## config.mk

```make
export PLATFORM = asap7
export DESIGN_NAME = seg_scan_driver_flat
export DESIGN_NICKNAME = d
export VERILOG_FILES = /design/src/rtl/seg_scan_pkg.sv /design/src/rtl/seg_scan_if.sv /design/src/rtl/seg_hex_decode.sv /design/src/rtl/seg_scan_driver.sv /design/src/flat_wrapper.sv
export SDC_FILE = /design/constraint.sdc
export NUM_CORES = 1
export LEC_CHECK = 0
export BUFFER_PORTS_ARGS = -buffer_cell BUFx3_ASAP7_75t_R
export CAP_MARGIN = 0
export CORE_MARGIN = 1.2
export CORE_UTILIZATION = 46
export CORNER = BC
export CTS_CLUSTER_DIAMETER = 8
export CTS_CLUSTER_SIZE = 16
export DETAILED_ROUTE_END_ITERATION = 8
export PLACE_DENSITY = 0.79
export RECOVER_POWER = 25
export SYNTH_ARGS = -nofsm -noshare
export SYNTH_HDL_FRONTEND = slang
export SYNTH_SLANG_ARGS = --single-unit
```

## constraint.sdc

```tcl
# times in ps, capacitances in fF
create_clock -name clk_1khz -period 247 [get_ports clk_1khz]
set_clock_uncertainty 15 [all_clocks]
set_input_delay 24.7 -clock clk_1khz [delete_from_list [all_inputs] [get_ports clk_1khz]]
set_output_delay 24.7 -clock clk_1khz [all_outputs]
set_load 5 [all_outputs]
```

## src/rtl/seg_scan_pkg.sv

```systemverilog
// seg_scan_pkg: segment layout and hex glyph table shared by the
// 7-segment scan driver and its decoder.
package seg_scan_pkg;

  localparam int SEG_DP = 7;
  localparam int SEG_A  = 6;
  localparam int SEG_G  = 0;

  localparam logic [7:0] DP_MASK  = 8'h80;
  localparam logic [7:0] SEG_DARK = 8'h00;

  // {a,b,c,d,e,f,g} per hex value, entry 0 in the low bits
  localparam logic [15:0][6:0] GLYPH_TBL = {
    7'h47, 7'h4F, 7'h3D, 7'h4E,
    7'h1F, 7'h77, 7'h7B, 7'h7F,
    7'h70, 7'h5F, 7'h5B, 7'h33,
    7'h79, 7'h6D, 7'h30, 7'h7E
  };

endpackage

```

## src/rtl/seg_scan_if.sv

```systemverilog
// seg_scan_if: display data in, digit enables and segments out.
// master = datapath side, slave = scan driver.
interface seg_scan_if #(
  parameter int NUM_DIGITS = 4,
  parameter int BRIGHT_W   = 2
);

  logic [4*NUM_DIGITS-1:0] digits;
  logic [NUM_DIGITS-1:0]   dp;
  logic [NUM_DIGITS-1:0]   blank;
  logic [BRIGHT_W-1:0]     bright;
  logic [NUM_DIGITS-1:0]   en;
  logic [7:0]              disp;
  logic                    frame_start;

  modport master (
    output digits, dp, blank, bright,
    input  en, disp, frame_start
  );

  modport slave (
    input  digits, dp, blank, bright,
    output en, disp, frame_start
  );

endinterface

```

## src/rtl/seg_hex_decode.sv

```systemverilog
// seg_hex_decode: hex value plus decimal point to {dp,a..g}.
// Purely combinational.
module seg_hex_decode
  import seg_scan_pkg::*;
(
  input  logic [3:0] val,
  input  logic       dp,
  output logic [7:0] seg
);

  always_comb begin
    seg                = SEG_DARK;
    seg[SEG_A:SEG_G]   = GLYPH_TBL[val];
    seg[SEG_DP]        = dp;
  end

endmodule

```

## src/rtl/seg_scan_driver.sv

```systemverilog
// seg_scan_driver: multiplexed N-digit 7-seg scan with frame snapshot
// and PWM; SEG_SCAN_LZB_EN enables leading-zero blanking.
module seg_scan_driver
  import seg_scan_pkg::*;
#(
  parameter int NUM_DIGITS = 4,
  parameter int DWELL      = 1,
  parameter int BRIGHT_W   = 2
) (
  input  logic     clk_1khz,
  input  logic     rst_n,
  seg_scan_if.slave bus
);

  localparam int IW = $clog2(NUM_DIGITS);
  localparam int DW = (DWELL > 1) ? $clog2(DWELL) : 1;
  localparam int PW = DW + BRIGHT_W + 2;
  localparam logic [IW-1:0] IDX_MAX   = IW'(NUM_DIGITS - 1);
  localparam logic [DW-1:0] DWELL_MAX = DW'(DWELL - 1);

  logic [IW-1:0]           idx_q, idx_d;
  logic [DW-1:0]           dwell_q, dwell_d;
  logic [4*NUM_DIGITS-1:0] snap_digits_q, snap_digits_d;
  logic [NUM_DIGITS-1:0]   snap_dp_q, snap_dp_d;
  logic [NUM_DIGITS-1:0]   snap_blank_q, snap_blank_d;
  logic [BRIGHT_W-1:0]     snap_bright_q, snap_bright_d;
  logic                    stg_vld_q, stg_vld_d;
  logic [IW-1:0]           stg_idx_q, stg_idx_d;
  logic [DW-1:0]           stg_dwell_q, stg_dwell_d;
  logic [NUM_DIGITS-1:0]   en_q, en_d;
  logic [7:0]              disp_q, disp_d;
  logic                    fs_q, fs_d;

  logic                    frame_tick;
  logic [NUM_DIGITS-1:0]   lz_mask;
  logic [3:0]              cur_val;
  logic                    cur_dp;
  logic [7:0]              cur_seg;
  logic [PW-1:0]           pwm_lhs, pwm_rhs;
  logic                    lit;

  always_comb begin
    idx_d   = idx_q;
    dwell_d = dwell_q + 1'b1;
    if (dwell_q == DWELL_MAX) begin
      dwell_d = '0;
      idx_d   = (idx_q == IDX_MAX) ? '0 : idx_q + 1'b1;
    end
  end

  assign frame_tick = (idx_q == '0) && (dwell_q == '0);

  always_comb begin
    snap_digits_d = snap_digits_q;
    snap_dp_d     = snap_dp_q;
    snap_blank_d  = snap_blank_q;
    snap_bright_d = snap_bright_q;
    if (frame_tick) begin
      snap_digits_d = bus.digits;
      snap_dp_d     = bus.dp;
      snap_blank_d  = bus.blank;
      snap_bright_d = bus.bright;
    end
    stg_vld_d   = 1'b1;
    stg_idx_d   = idx_q;
    stg_dwell_d = dwell_q;
  end

`ifdef SEG_SCAN_LZB_EN
  logic zero_run;

  // a digit stays dark while it and everything above it is a bare zero
  always_comb begin
    lz_mask  = '0;
    zero_run = 1'b1;
    for (int i = NUM_DIGITS - 1; i > 0; i--) begin
      zero_run = zero_run
               && (snap_digits_q[4*i +: 4] == 4'h0)
               && !snap_dp_q[i];
      lz_mask[i] = zero_run;
    end
  end
`else
  assign lz_mask = '0;
`endif

  assign cur_val = snap_digits_q[{stg_idx_q, 2'b00} +: 4];
  assign cur_dp  = snap_dp_q[stg_idx_q];

  seg_hex_decode u_dec (
    .val (cur_val),
    .dp  (cur_dp),
    .seg (cur_seg)
  );

  // duty compare: dwell * 2^BRIGHT_W < (bright + 1) * DWELL
  assign pwm_lhs = PW'(stg_dwell_q) << BRIGHT_W;
  assign pwm_rhs = (PW'(snap_bright_q) + PW'(1)) * PW'(DWELL);

  assign lit = stg_vld_q
            && !snap_blank_q[stg_idx_q]
            && !lz_mask[stg_idx_q]
            && (pwm_lhs < pwm_rhs);

  always_comb begin
    en_d   = '1;
    disp_d = SEG_DARK;
    if (lit) begin
      en_d[stg_idx_q] = 1'b0;
      disp_d          = cur_seg;
    end
    fs_d = stg_vld_q && (stg_idx_q == '0) && (stg_dwell_q == '0);
  end

  always_ff @(posedge clk_1khz) begin
    if (!rst_n) begin
      idx_q         <= '0;
      dwell_q       <= '0;
      snap_digits_q <= '0;
      snap_dp_q     <= '0;
      snap_blank_q  <= '0;
      snap_bright_q <= '0;
      stg_vld_q     <= 1'b0;
      stg_idx_q     <= '0;
      stg_dwell_q   <= '0;
      en_q          <= '1;
      disp_q        <= SEG_DARK;
      fs_q          <= 1'b0;
    end else begin
      idx_q         <= idx_d;
      dwell_q       <= dwell_d;
      snap_digits_q <= snap_digits_d;
      snap_dp_q     <= snap_dp_d;
      snap_blank_q  <= snap_blank_d;
      snap_bright_q <= snap_bright_d;
      stg_vld_q     <= stg_vld_d;
      stg_idx_q     <= stg_idx_d;
      stg_dwell_q   <= stg_dwell_d;
      en_q          <= en_d;
      disp_q        <= disp_d;
      fs_q          <= fs_d;
    end
  end

  assign bus.en          = en_q;
  assign bus.disp        = disp_q;
  assign bus.frame_start = fs_q;

endmodule
```

## src/flat_wrapper.sv

```systemverilog
// flat-port wrapper written by rule: the top's interface ports become plain ports
module seg_scan_driver_flat import seg_scan_pkg::*;
#(
  parameter int NUM_DIGITS = 4,
  parameter int DWELL      = 1,
  parameter int BRIGHT_W   = 2
)
  (clk_1khz, rst_n, bus_digits, bus_dp, bus_blank, bus_bright, bus_en, bus_disp, bus_frame_start);
  seg_scan_if #(.NUM_DIGITS(NUM_DIGITS), .BRIGHT_W(BRIGHT_W)) bus_i ();
  input  logic clk_1khz;
  input  logic rst_n;
  input wire logic [$bits(bus_i.digits)-1:0] bus_digits;
  input wire logic [$bits(bus_i.dp)-1:0] bus_dp;
  input wire logic [$bits(bus_i.blank)-1:0] bus_blank;
  input wire logic [$bits(bus_i.bright)-1:0] bus_bright;
  output wire logic [$bits(bus_i.en)-1:0] bus_en;
  output wire logic [$bits(bus_i.disp)-1:0] bus_disp;
  output wire logic [$bits(bus_i.frame_start)-1:0] bus_frame_start;
  assign bus_i.digits = bus_digits;
  assign bus_i.dp = bus_dp;
  assign bus_i.blank = bus_blank;
  assign bus_i.bright = bus_bright;
  assign bus_en = bus_i.en;
  assign bus_disp = bus_i.disp;
  assign bus_frame_start = bus_i.frame_start;
  seg_scan_driver #(.NUM_DIGITS(NUM_DIGITS), .DWELL(DWELL), .BRIGHT_W(BRIGHT_W)) u_core (.clk_1khz(clk_1khz), .rst_n(rst_n), .bus(bus_i));
endmodule
```

==> results of run 1 <==
==> worst max path at each step <==
stage	from	end	cells past startpoint
3_3_place_gp	u_core.stg_idx_q[1]$_SDFF_PN0_	u_core.bus.disp[3]$_SDFF_PN0_	6
2_1_floorplan	u_core.stg_idx_q[0]$_SDFF_PN0_	u_core.bus.disp[4]$_SDFF_PN0_	5
6_report	u_core.stg_idx_q[1]$_SDFF_PN0_	u_core.bus.disp[3]$_SDFF_PN0_	6
3_5_place_dp	u_core.stg_idx_q[1]$_SDFF_PN0_	u_core.bus.disp[3]$_SDFF_PN0_	6
4_1_cts	u_core.stg_idx_q[1]$_SDFF_PN0_	u_core.bus.disp[3]$_SDFF_PN0_	6
5_1_grt	u_core.stg_idx_q[1]$_SDFF_PN0_	u_core.bus.disp[3]$_SDFF_PN0_	6
==> routing by layer <==
layer	vias to the layer above	share of wire [%]	track usage, %
M7	-	0	0
M6	0	0	0
M5	0	3.8	2.250
M4	22	6.8	2.500
M3	90	50	12.43
M2	1116	40	12.90
M1	925	-	-
==> power breakdown <==
part | switching [uW] | internal [uW] | total [uW]
sequential | 14.0 | 293 | 307
combinational | 72.7 | 84.7 | 157
clock | 88.0 | 41.4 | 129
total | 175 | 419 | 594
==> registers in the layout (all words and copies together), names as in the netlist <==
signal                  flops
u_core.stg_dwell_q          1
u_core.snap_digits_q       16
u_core.dwell_q              1
u_core.bus.en               4
u_core.stg_vld_q            1
u_core.snap_blank_q         4
u_core.bus.frame_start      1
u_core.stg_idx_q            2
u_core.idx_q                2
u_core.snap_dp_q            4
u_core.bus.disp             8
==> layout make-up <==
cell class,count,area (sq um)
fill,337,23.87
clock buffer,7,0.5103
inverter,24,1.079
timing repair buffer,93,7.275
tie,1,0.04374
tap,58,1.691
clock inverter,1,0.1021
sequential,44,12.83
multi-input combinational,134,14.76
==> synthesized netlist by cell type, drive strengths merged <==
library cell | number | area (sq um)
AO211 | 8 | 1.866
AOI211 | 5 | 0.8748
AND3 | 5 | 0.4374
AO221 | 1 | 0.1458
OA21 | 4 | 0.4082
OR4 | 4 | 0.4082
AO22 | 1 | 0.1312
OR3 | 8 | 0.6998
MAJ | 1 | 0.1312
AND5 | 1 | 0.1166
OAI21 | 1 | 0.1166
TIELO | 1 | 0.04374
BUF | 11 | 0.9040
AO21 | 6 | 0.5249
AND2 | 14 | 1.225
AND4 | 3 | 0.3208
DFFHQN | 44 | 12.83
OA211 | 34 | 3.966
INV | 24 | 1.079
NAND2 | 32 | 2.799
NOR2 | 2 | 0.1750
OR2 | 3 | 0.2624
AOI22 | 1 | 0.1458
==> stage by stage <==
step / setup slack [ps] / total power (uW)
4_1_cts: 35.86 / 594.7
2_1_floorplan: 45.86 / 430.2
5_1_grt: 28.33 / 609.9
3_5_place_dp: 38.47 / 457.1
6_report: 34.80 / 594.0
3_3_place_gp: 39.25 / 455.7
==> repair_timing <==
item	in CTS	in global routing
hold endpoints to repair	30	0
hold buffers	50	0
endpoints found under the setup margin	0	0
==> worst min-delay path: cells and delay by family <==
kind | cells | cell delay, ps
buf+inv | 3 | 34
compound gates | 1 | 21
==> cell families after synthesis <==
| kind of cell | count (synthesis) | share of synthesized area [%] |
|---|---|---|
| flip-flops | 44 | 43.33 |
| adder cells (fa/ha/maj) | 1 | 0.4431 |
| AND/OR/NAND/NOR | 72 | 21.76 |
| buffers and inverters | 35 | 6.696 |
| other | 1 | 0.1477 |
| AO/OA/AOI/OAI | 61 | 27.62 |
==> impl_metrics.py, run 1 <==
metrics = {
    "outcome": {
        "outcome": "complete, no violations",
    },
    "timing": {
        "rsz0062_at_grt": "false",
        "slew_headroom_pct": 78.76,
        "report.final.slew_viol_count": 0,
        "finalSetupTns_ps": 0,
        "tightest_slew_ps": 67.98,
        "setup_violations": 0,
        "max_freq_mhz": 4713,
        "finalCriticalPeriod_ps": 212.2,
        "finalHoldViolCount": 0,
        "whs_ps": 9.193,
        "period_share_pct": 85.91,
    },
    "finish": {
        "fin_area_sq_um": 38.29,
        "stdcell_count": 362,
        "layout_commonest_cell": "BUFx2",
        "utilization_pct": 61.60,
        "post_route_cells_drive_above_1_share_pct": 55.26,
        "final_cell_mix": "BUFx2 (66), DFFHQNx1 (44), OA211x2 (34), BUFx3 (34), NAND2x1 (32)",
        "n_antenna_cell": 0,
        "finalNetCount": 331,
        "area.growth.synth_to_final_pct": 29.30,
    },
    "setup_path": {
        "cp.arrival_ps": 228,
        "path_buf_inv": 1,
        "path_cells": "BUFx3, AND2x2, AO211x2, NAND2x1, OR4x1, AND5x1",
        "crit_type": "register to register",
        "regToRegEndpoint": "u_core.bus.disp[3]$_SDFF_PN0_",
        "end_kind": "register",
        "slowest_stage": "DFFHQNx1",
        "crit_required_ps": 263,
        "regToRegSetupSlack_ps": 35,
        "cp-start-kind": "register",
        "critPathMaxFanout": 10,
        "ff2ff_path_depth": 6,
        "rr_startpoint": "u_core.stg_idx_q[1]$_SDFF_PN0_",
        "cpPeakStageDelay_ps": 47,
        "cp_top_family": "simple AND/OR/NAND/NOR gates",
    },
    "die": {
        "ios": 41,
        "die_y_microns": 10.42,
        "num_rows": 29,
        "dieArea_sq_um": 108.6,
        "die_w_microns": 10.42,
        "initial_core_util_pct": 47.64,
        "coreArea_sq_um": 62.15,
    },
    "clocking": {
        "htree_levels": 2,
        "clkSinkCount": 44,
        "clk_pin_slew_ps": 30,
        "cts_setup_buffers": 0,
        "cts_root_buf": "BUFx2",
        "tritoncts": "done",
        "clkLatencyLatePin_ps": 41,
        "cts_made_buffers": 5,
        "cts_resized": 0,
        "clockBufferDepth": 2,
    },
    "synthesis": {
        "ys.warnings.count": 1,
        "netlist_instances": 214,
        "synth-seq-cells": 44,
        "syn_area_per_cell_sq_um": 0.1384,
        "syn_area_sq_um": 29.61,
        "yosysSeqAreaShare_pct": 43.33,
        "synth_cell_types": 27,
        "syn_nets": 242,
    },
    "global_routing": {
        "grtUsageTotal_pct": 6.183,
        "grt_pass1_vias": 2065,
        "globalRouteOverflowTotal": 0,
        "grt_pass1_wl_microns": 896,
        "grt_max_degree": 32,
    },
    "route": {
        "antenna_left": 0,
        "m3_wirelength_microns": 263,
        "viasPerCell": 5.948,
        "routed_wl_microns": 529,
        "routed-via-count": 2153,
        "dr_wl_m4_microns": 36,
        "drt-m2-wl_microns": 209,
        "drt_pass1_iterations": 2,
        "first_iter_violations": 39,
        "wl_per_cell_microns": 1.461,
        "drc": 0,
    },
    "power": {
        "power_density_mw_per_mm2": 15520,
        "cellLeakagePower_uw": 0.02331,
        "peakVddDrop_uv": 3166,
    },
    "placement": {
        "placedCellCount": 304,
        "portBuffers": 38,
        "hpwl_microns": 345.6,
        "place.gp.congestion": 0.4927,
        "dpl_cell_area_sq_um": 34.16,
    },
    "min_path": {
        "worst_hold_path_type": "primary input to register",
        "holdPathEnd": "u_core.snap_digits_q[12]$_SDFFE_PN0P_",
        "worstHoldStart": "bus_digits[12]",
        "hold_depth": 4,
    },
    "run": {
        "maxCapViolCount": 0,
    },
}
Power figures use the tool's default switching activity.
==> run 2, diff against run 1 <==
- CTS_BUF_LIST: default -> BUFx4_ASAP7_75t_R
- CTS_CLUSTER_DIAMETER: 8 -> 20
==> run 2 against run 1 <==
  * Clock power rose by 23%
  * Sequential share of layout area down 0.18 points
  * Critical path depth unchanged
  * Clock-buffer cell count did not move
  * Worst setup slack better by 3.4 ps
  * Wire length down 1.5%
  * Utilization up 0.33 points
  * Combinational power barely moved
  * Final area increased by 0.53%
  * Final cell count unchanged
  * Critical endpoint unchanged
  * Largest power group unchanged
  * Highest routed layer unchanged
==> impl_metrics.py, run 2 (synthesized netlist as in run 1, its figures left out) <==
metrics = {
    "outcome": {
        "outcome": "complete, no violations",
    },
    "finish": {
        "post_route_cells_drive_above_1_share_pct": 55.26,
        "fin_area_sq_um": 38.49,
        "n_antenna_cell": 0,
        "n_fill_cell": 335,
        "multiInputGateArea_sq_um": 14.76,
        "layout_commonest_cell": "BUFx2",
        "top_register": "u_core.snap_digits_q",
        "final_cell_mix": "BUFx2 (59), DFFHQNx1 (44), OA211x2 (34), BUFx3 (34), NAND2x1 (32)",
        "finalNetCount": 331,
        "regArea_sq_um": 12.83,
        "utilization_pct": 61.93,
        "area.growth.synth_to_final_pct": 29.99,
        "largest_register_ffs": 16,
    },
    "timing": {
        "setup_violations": 0,
        "report.final.slew_viol_count": 0,
        "finalWorstSetupSlack_ps": 38.20,
        "slew_headroom_pct": 78.59,
        "finalSetupTns_ps": 0,
        "rsz0062_at_grt": "false",
        "period_share_pct": 84.53,
        "max_freq_mhz": 4789,
        "finalHoldViolCount": 0,
        "finalCriticalPeriod_ps": 208.8,
        "tightest_slew_ps": 68.50,
    },
    "global_routing": {
        "grtUsageTotal_pct": 6.130,
        "grt_pass1_vias": 2067,
        "grt_max_degree": 32,
        "globalRouteOverflowTotal": 0,
        "grt_pass1_wl_microns": 885,
    },
    "setup_path": {
        "crit_required_ps": 266,
        "critPathMaxFanout": 10,
        "crit_type": "register to register",
        "rr_startpoint": "u_core.stg_idx_q[1]$_SDFF_PN0_",
        "startpoint": "u_core.stg_idx_q[1]$_SDFF_PN0_",
        "cp-start-kind": "register",
        "cp.arrival_ps": 228,
        "end_kind": "register",
    },
    "die": {
        "dieArea_sq_um": 108.6,
        "die_y_microns": 10.42,
        "ios": 41,
        "num_rows": 29,
        "die_w_microns": 10.42,
        "initial_core_util_pct": 47.64,
        "coreArea_sq_um": 62.15,
    },
    "route": {
        "drc": 0,
        "viasPerCell": 5.920,
        "routed-via-count": 2143,
        "antenna_left": 0,
        "wl_per_cell_microns": 1.439,
        "drt_pass1_iterations": 2,
        "first_iter_violations": 22,
        "routed_wl_microns": 521,
    },
    "clocking": {
        "htree_levels": 2,
        "clkLatencyLatePin_ps": 43,
        "clk_pin_slew_ps": 19,
        "clockBufferDepth": 2,
        "cts_root_buf": "BUFx4",
        "clkSinkCount": 44,
        "tritoncts": "done",
        "cts_made_buffers": 5,
    },
    "min_path": {
        "worstHoldStart": "bus_dp[1]",
        "worst_hold_path_type": "primary input to register",
    },
    "power": {
        "cellLeakagePower_uw": 0.02354,
        "power_uw": 623.4,
        "power_density_mw_per_mm2": 16200,
        "peakVddDrop_uv": 3462,
    },
    "placement": {
        "post-place-ws_ps": 38.47,
        "dpl_cell_area_sq_um": 34.16,
        "place.gp.congestion": 0.4927,
        "portBuffers": 38,
        "hpwl_microns": 345.6,
    },
    "run": {
        "maxCapViolCount": 0,
    },
}
## run 2: cell count changes in the layout (fill, tap and decap cells not counted)
cell | previous run | this run
BUFx2 | 66 | 59
BUFx4 | 0 | 7
## run 2: final timing paths
check                           slack, ps                           endpoint  cells after the start
worst min-delay path                    8   u_core.snap_dp_q[1]$_SDFFE_PN0P_                      4
worst max register to register         38      u_core.bus.disp[3]$_SDFF_PN0_                      6
worst max-delay path                   38      u_core.bus.disp[3]$_SDFF_PN0_                      6
worst min register to register         35  u_core.bus.frame_start$_SDFF_PN0_                      2
## run 2: per-stage QoR
stage | hold WS [ps] | std cells
finish | 8.136 | 362
global route | 6.067 | 362
CTS | 5.587 | 362
detailed placement | 30.78 | 304
global placement | 30.76 | 304
floorplan | 0.5025 | 214
## run 2: per-layer routing
| layer | routed length, microns | up-vias | global-route usage (%) |
|---|---|---|---|
| M2 | 203 | 1097 | 12.76 |
| M7 | 0 | - | 0 |
| M1 | - | 925 | - |
| M5 | 22 | 0 | 2.479 |
| M4 | 43 | 20 | 2.757 |
| M3 | 251 | 101 | 11.95 |
| M6 | 0 | 0 | 0 |
## run 2: critical path: stages, from the launching register on
cell and delay (ps):
DFFHQNx1 45, BUFx3 23, AND2x2 17, AO211x2 22
NAND2x1 27, OR4x1 17, AND5x1 30
## run 2: power breakdown
part	internal [uW]	switching (uW)
logic	84.7	72.2
registers	293	14.1
clock network	71.1	87.9
total	449	174
## run 2: area by class of cell
class / count / share of cell area (%)
clock buffer: 7 / 1.856
clock inverter: 1 / 0.2652
inverter: 24 / 2.803
multi-input combinational: 134 / 38.33
sequential: 44 / 33.33
tap: 58 / 4.394
tie: 1 / 0.1136
timing repair buffer: 93 / 18.90
## run 2: what timing repair did
action                    4_1_cts  5_1_grt
setup buffers                   0        0
hold endpoints to repair       30        0
gates resized for setup         0        0
hold buffers                   50        0
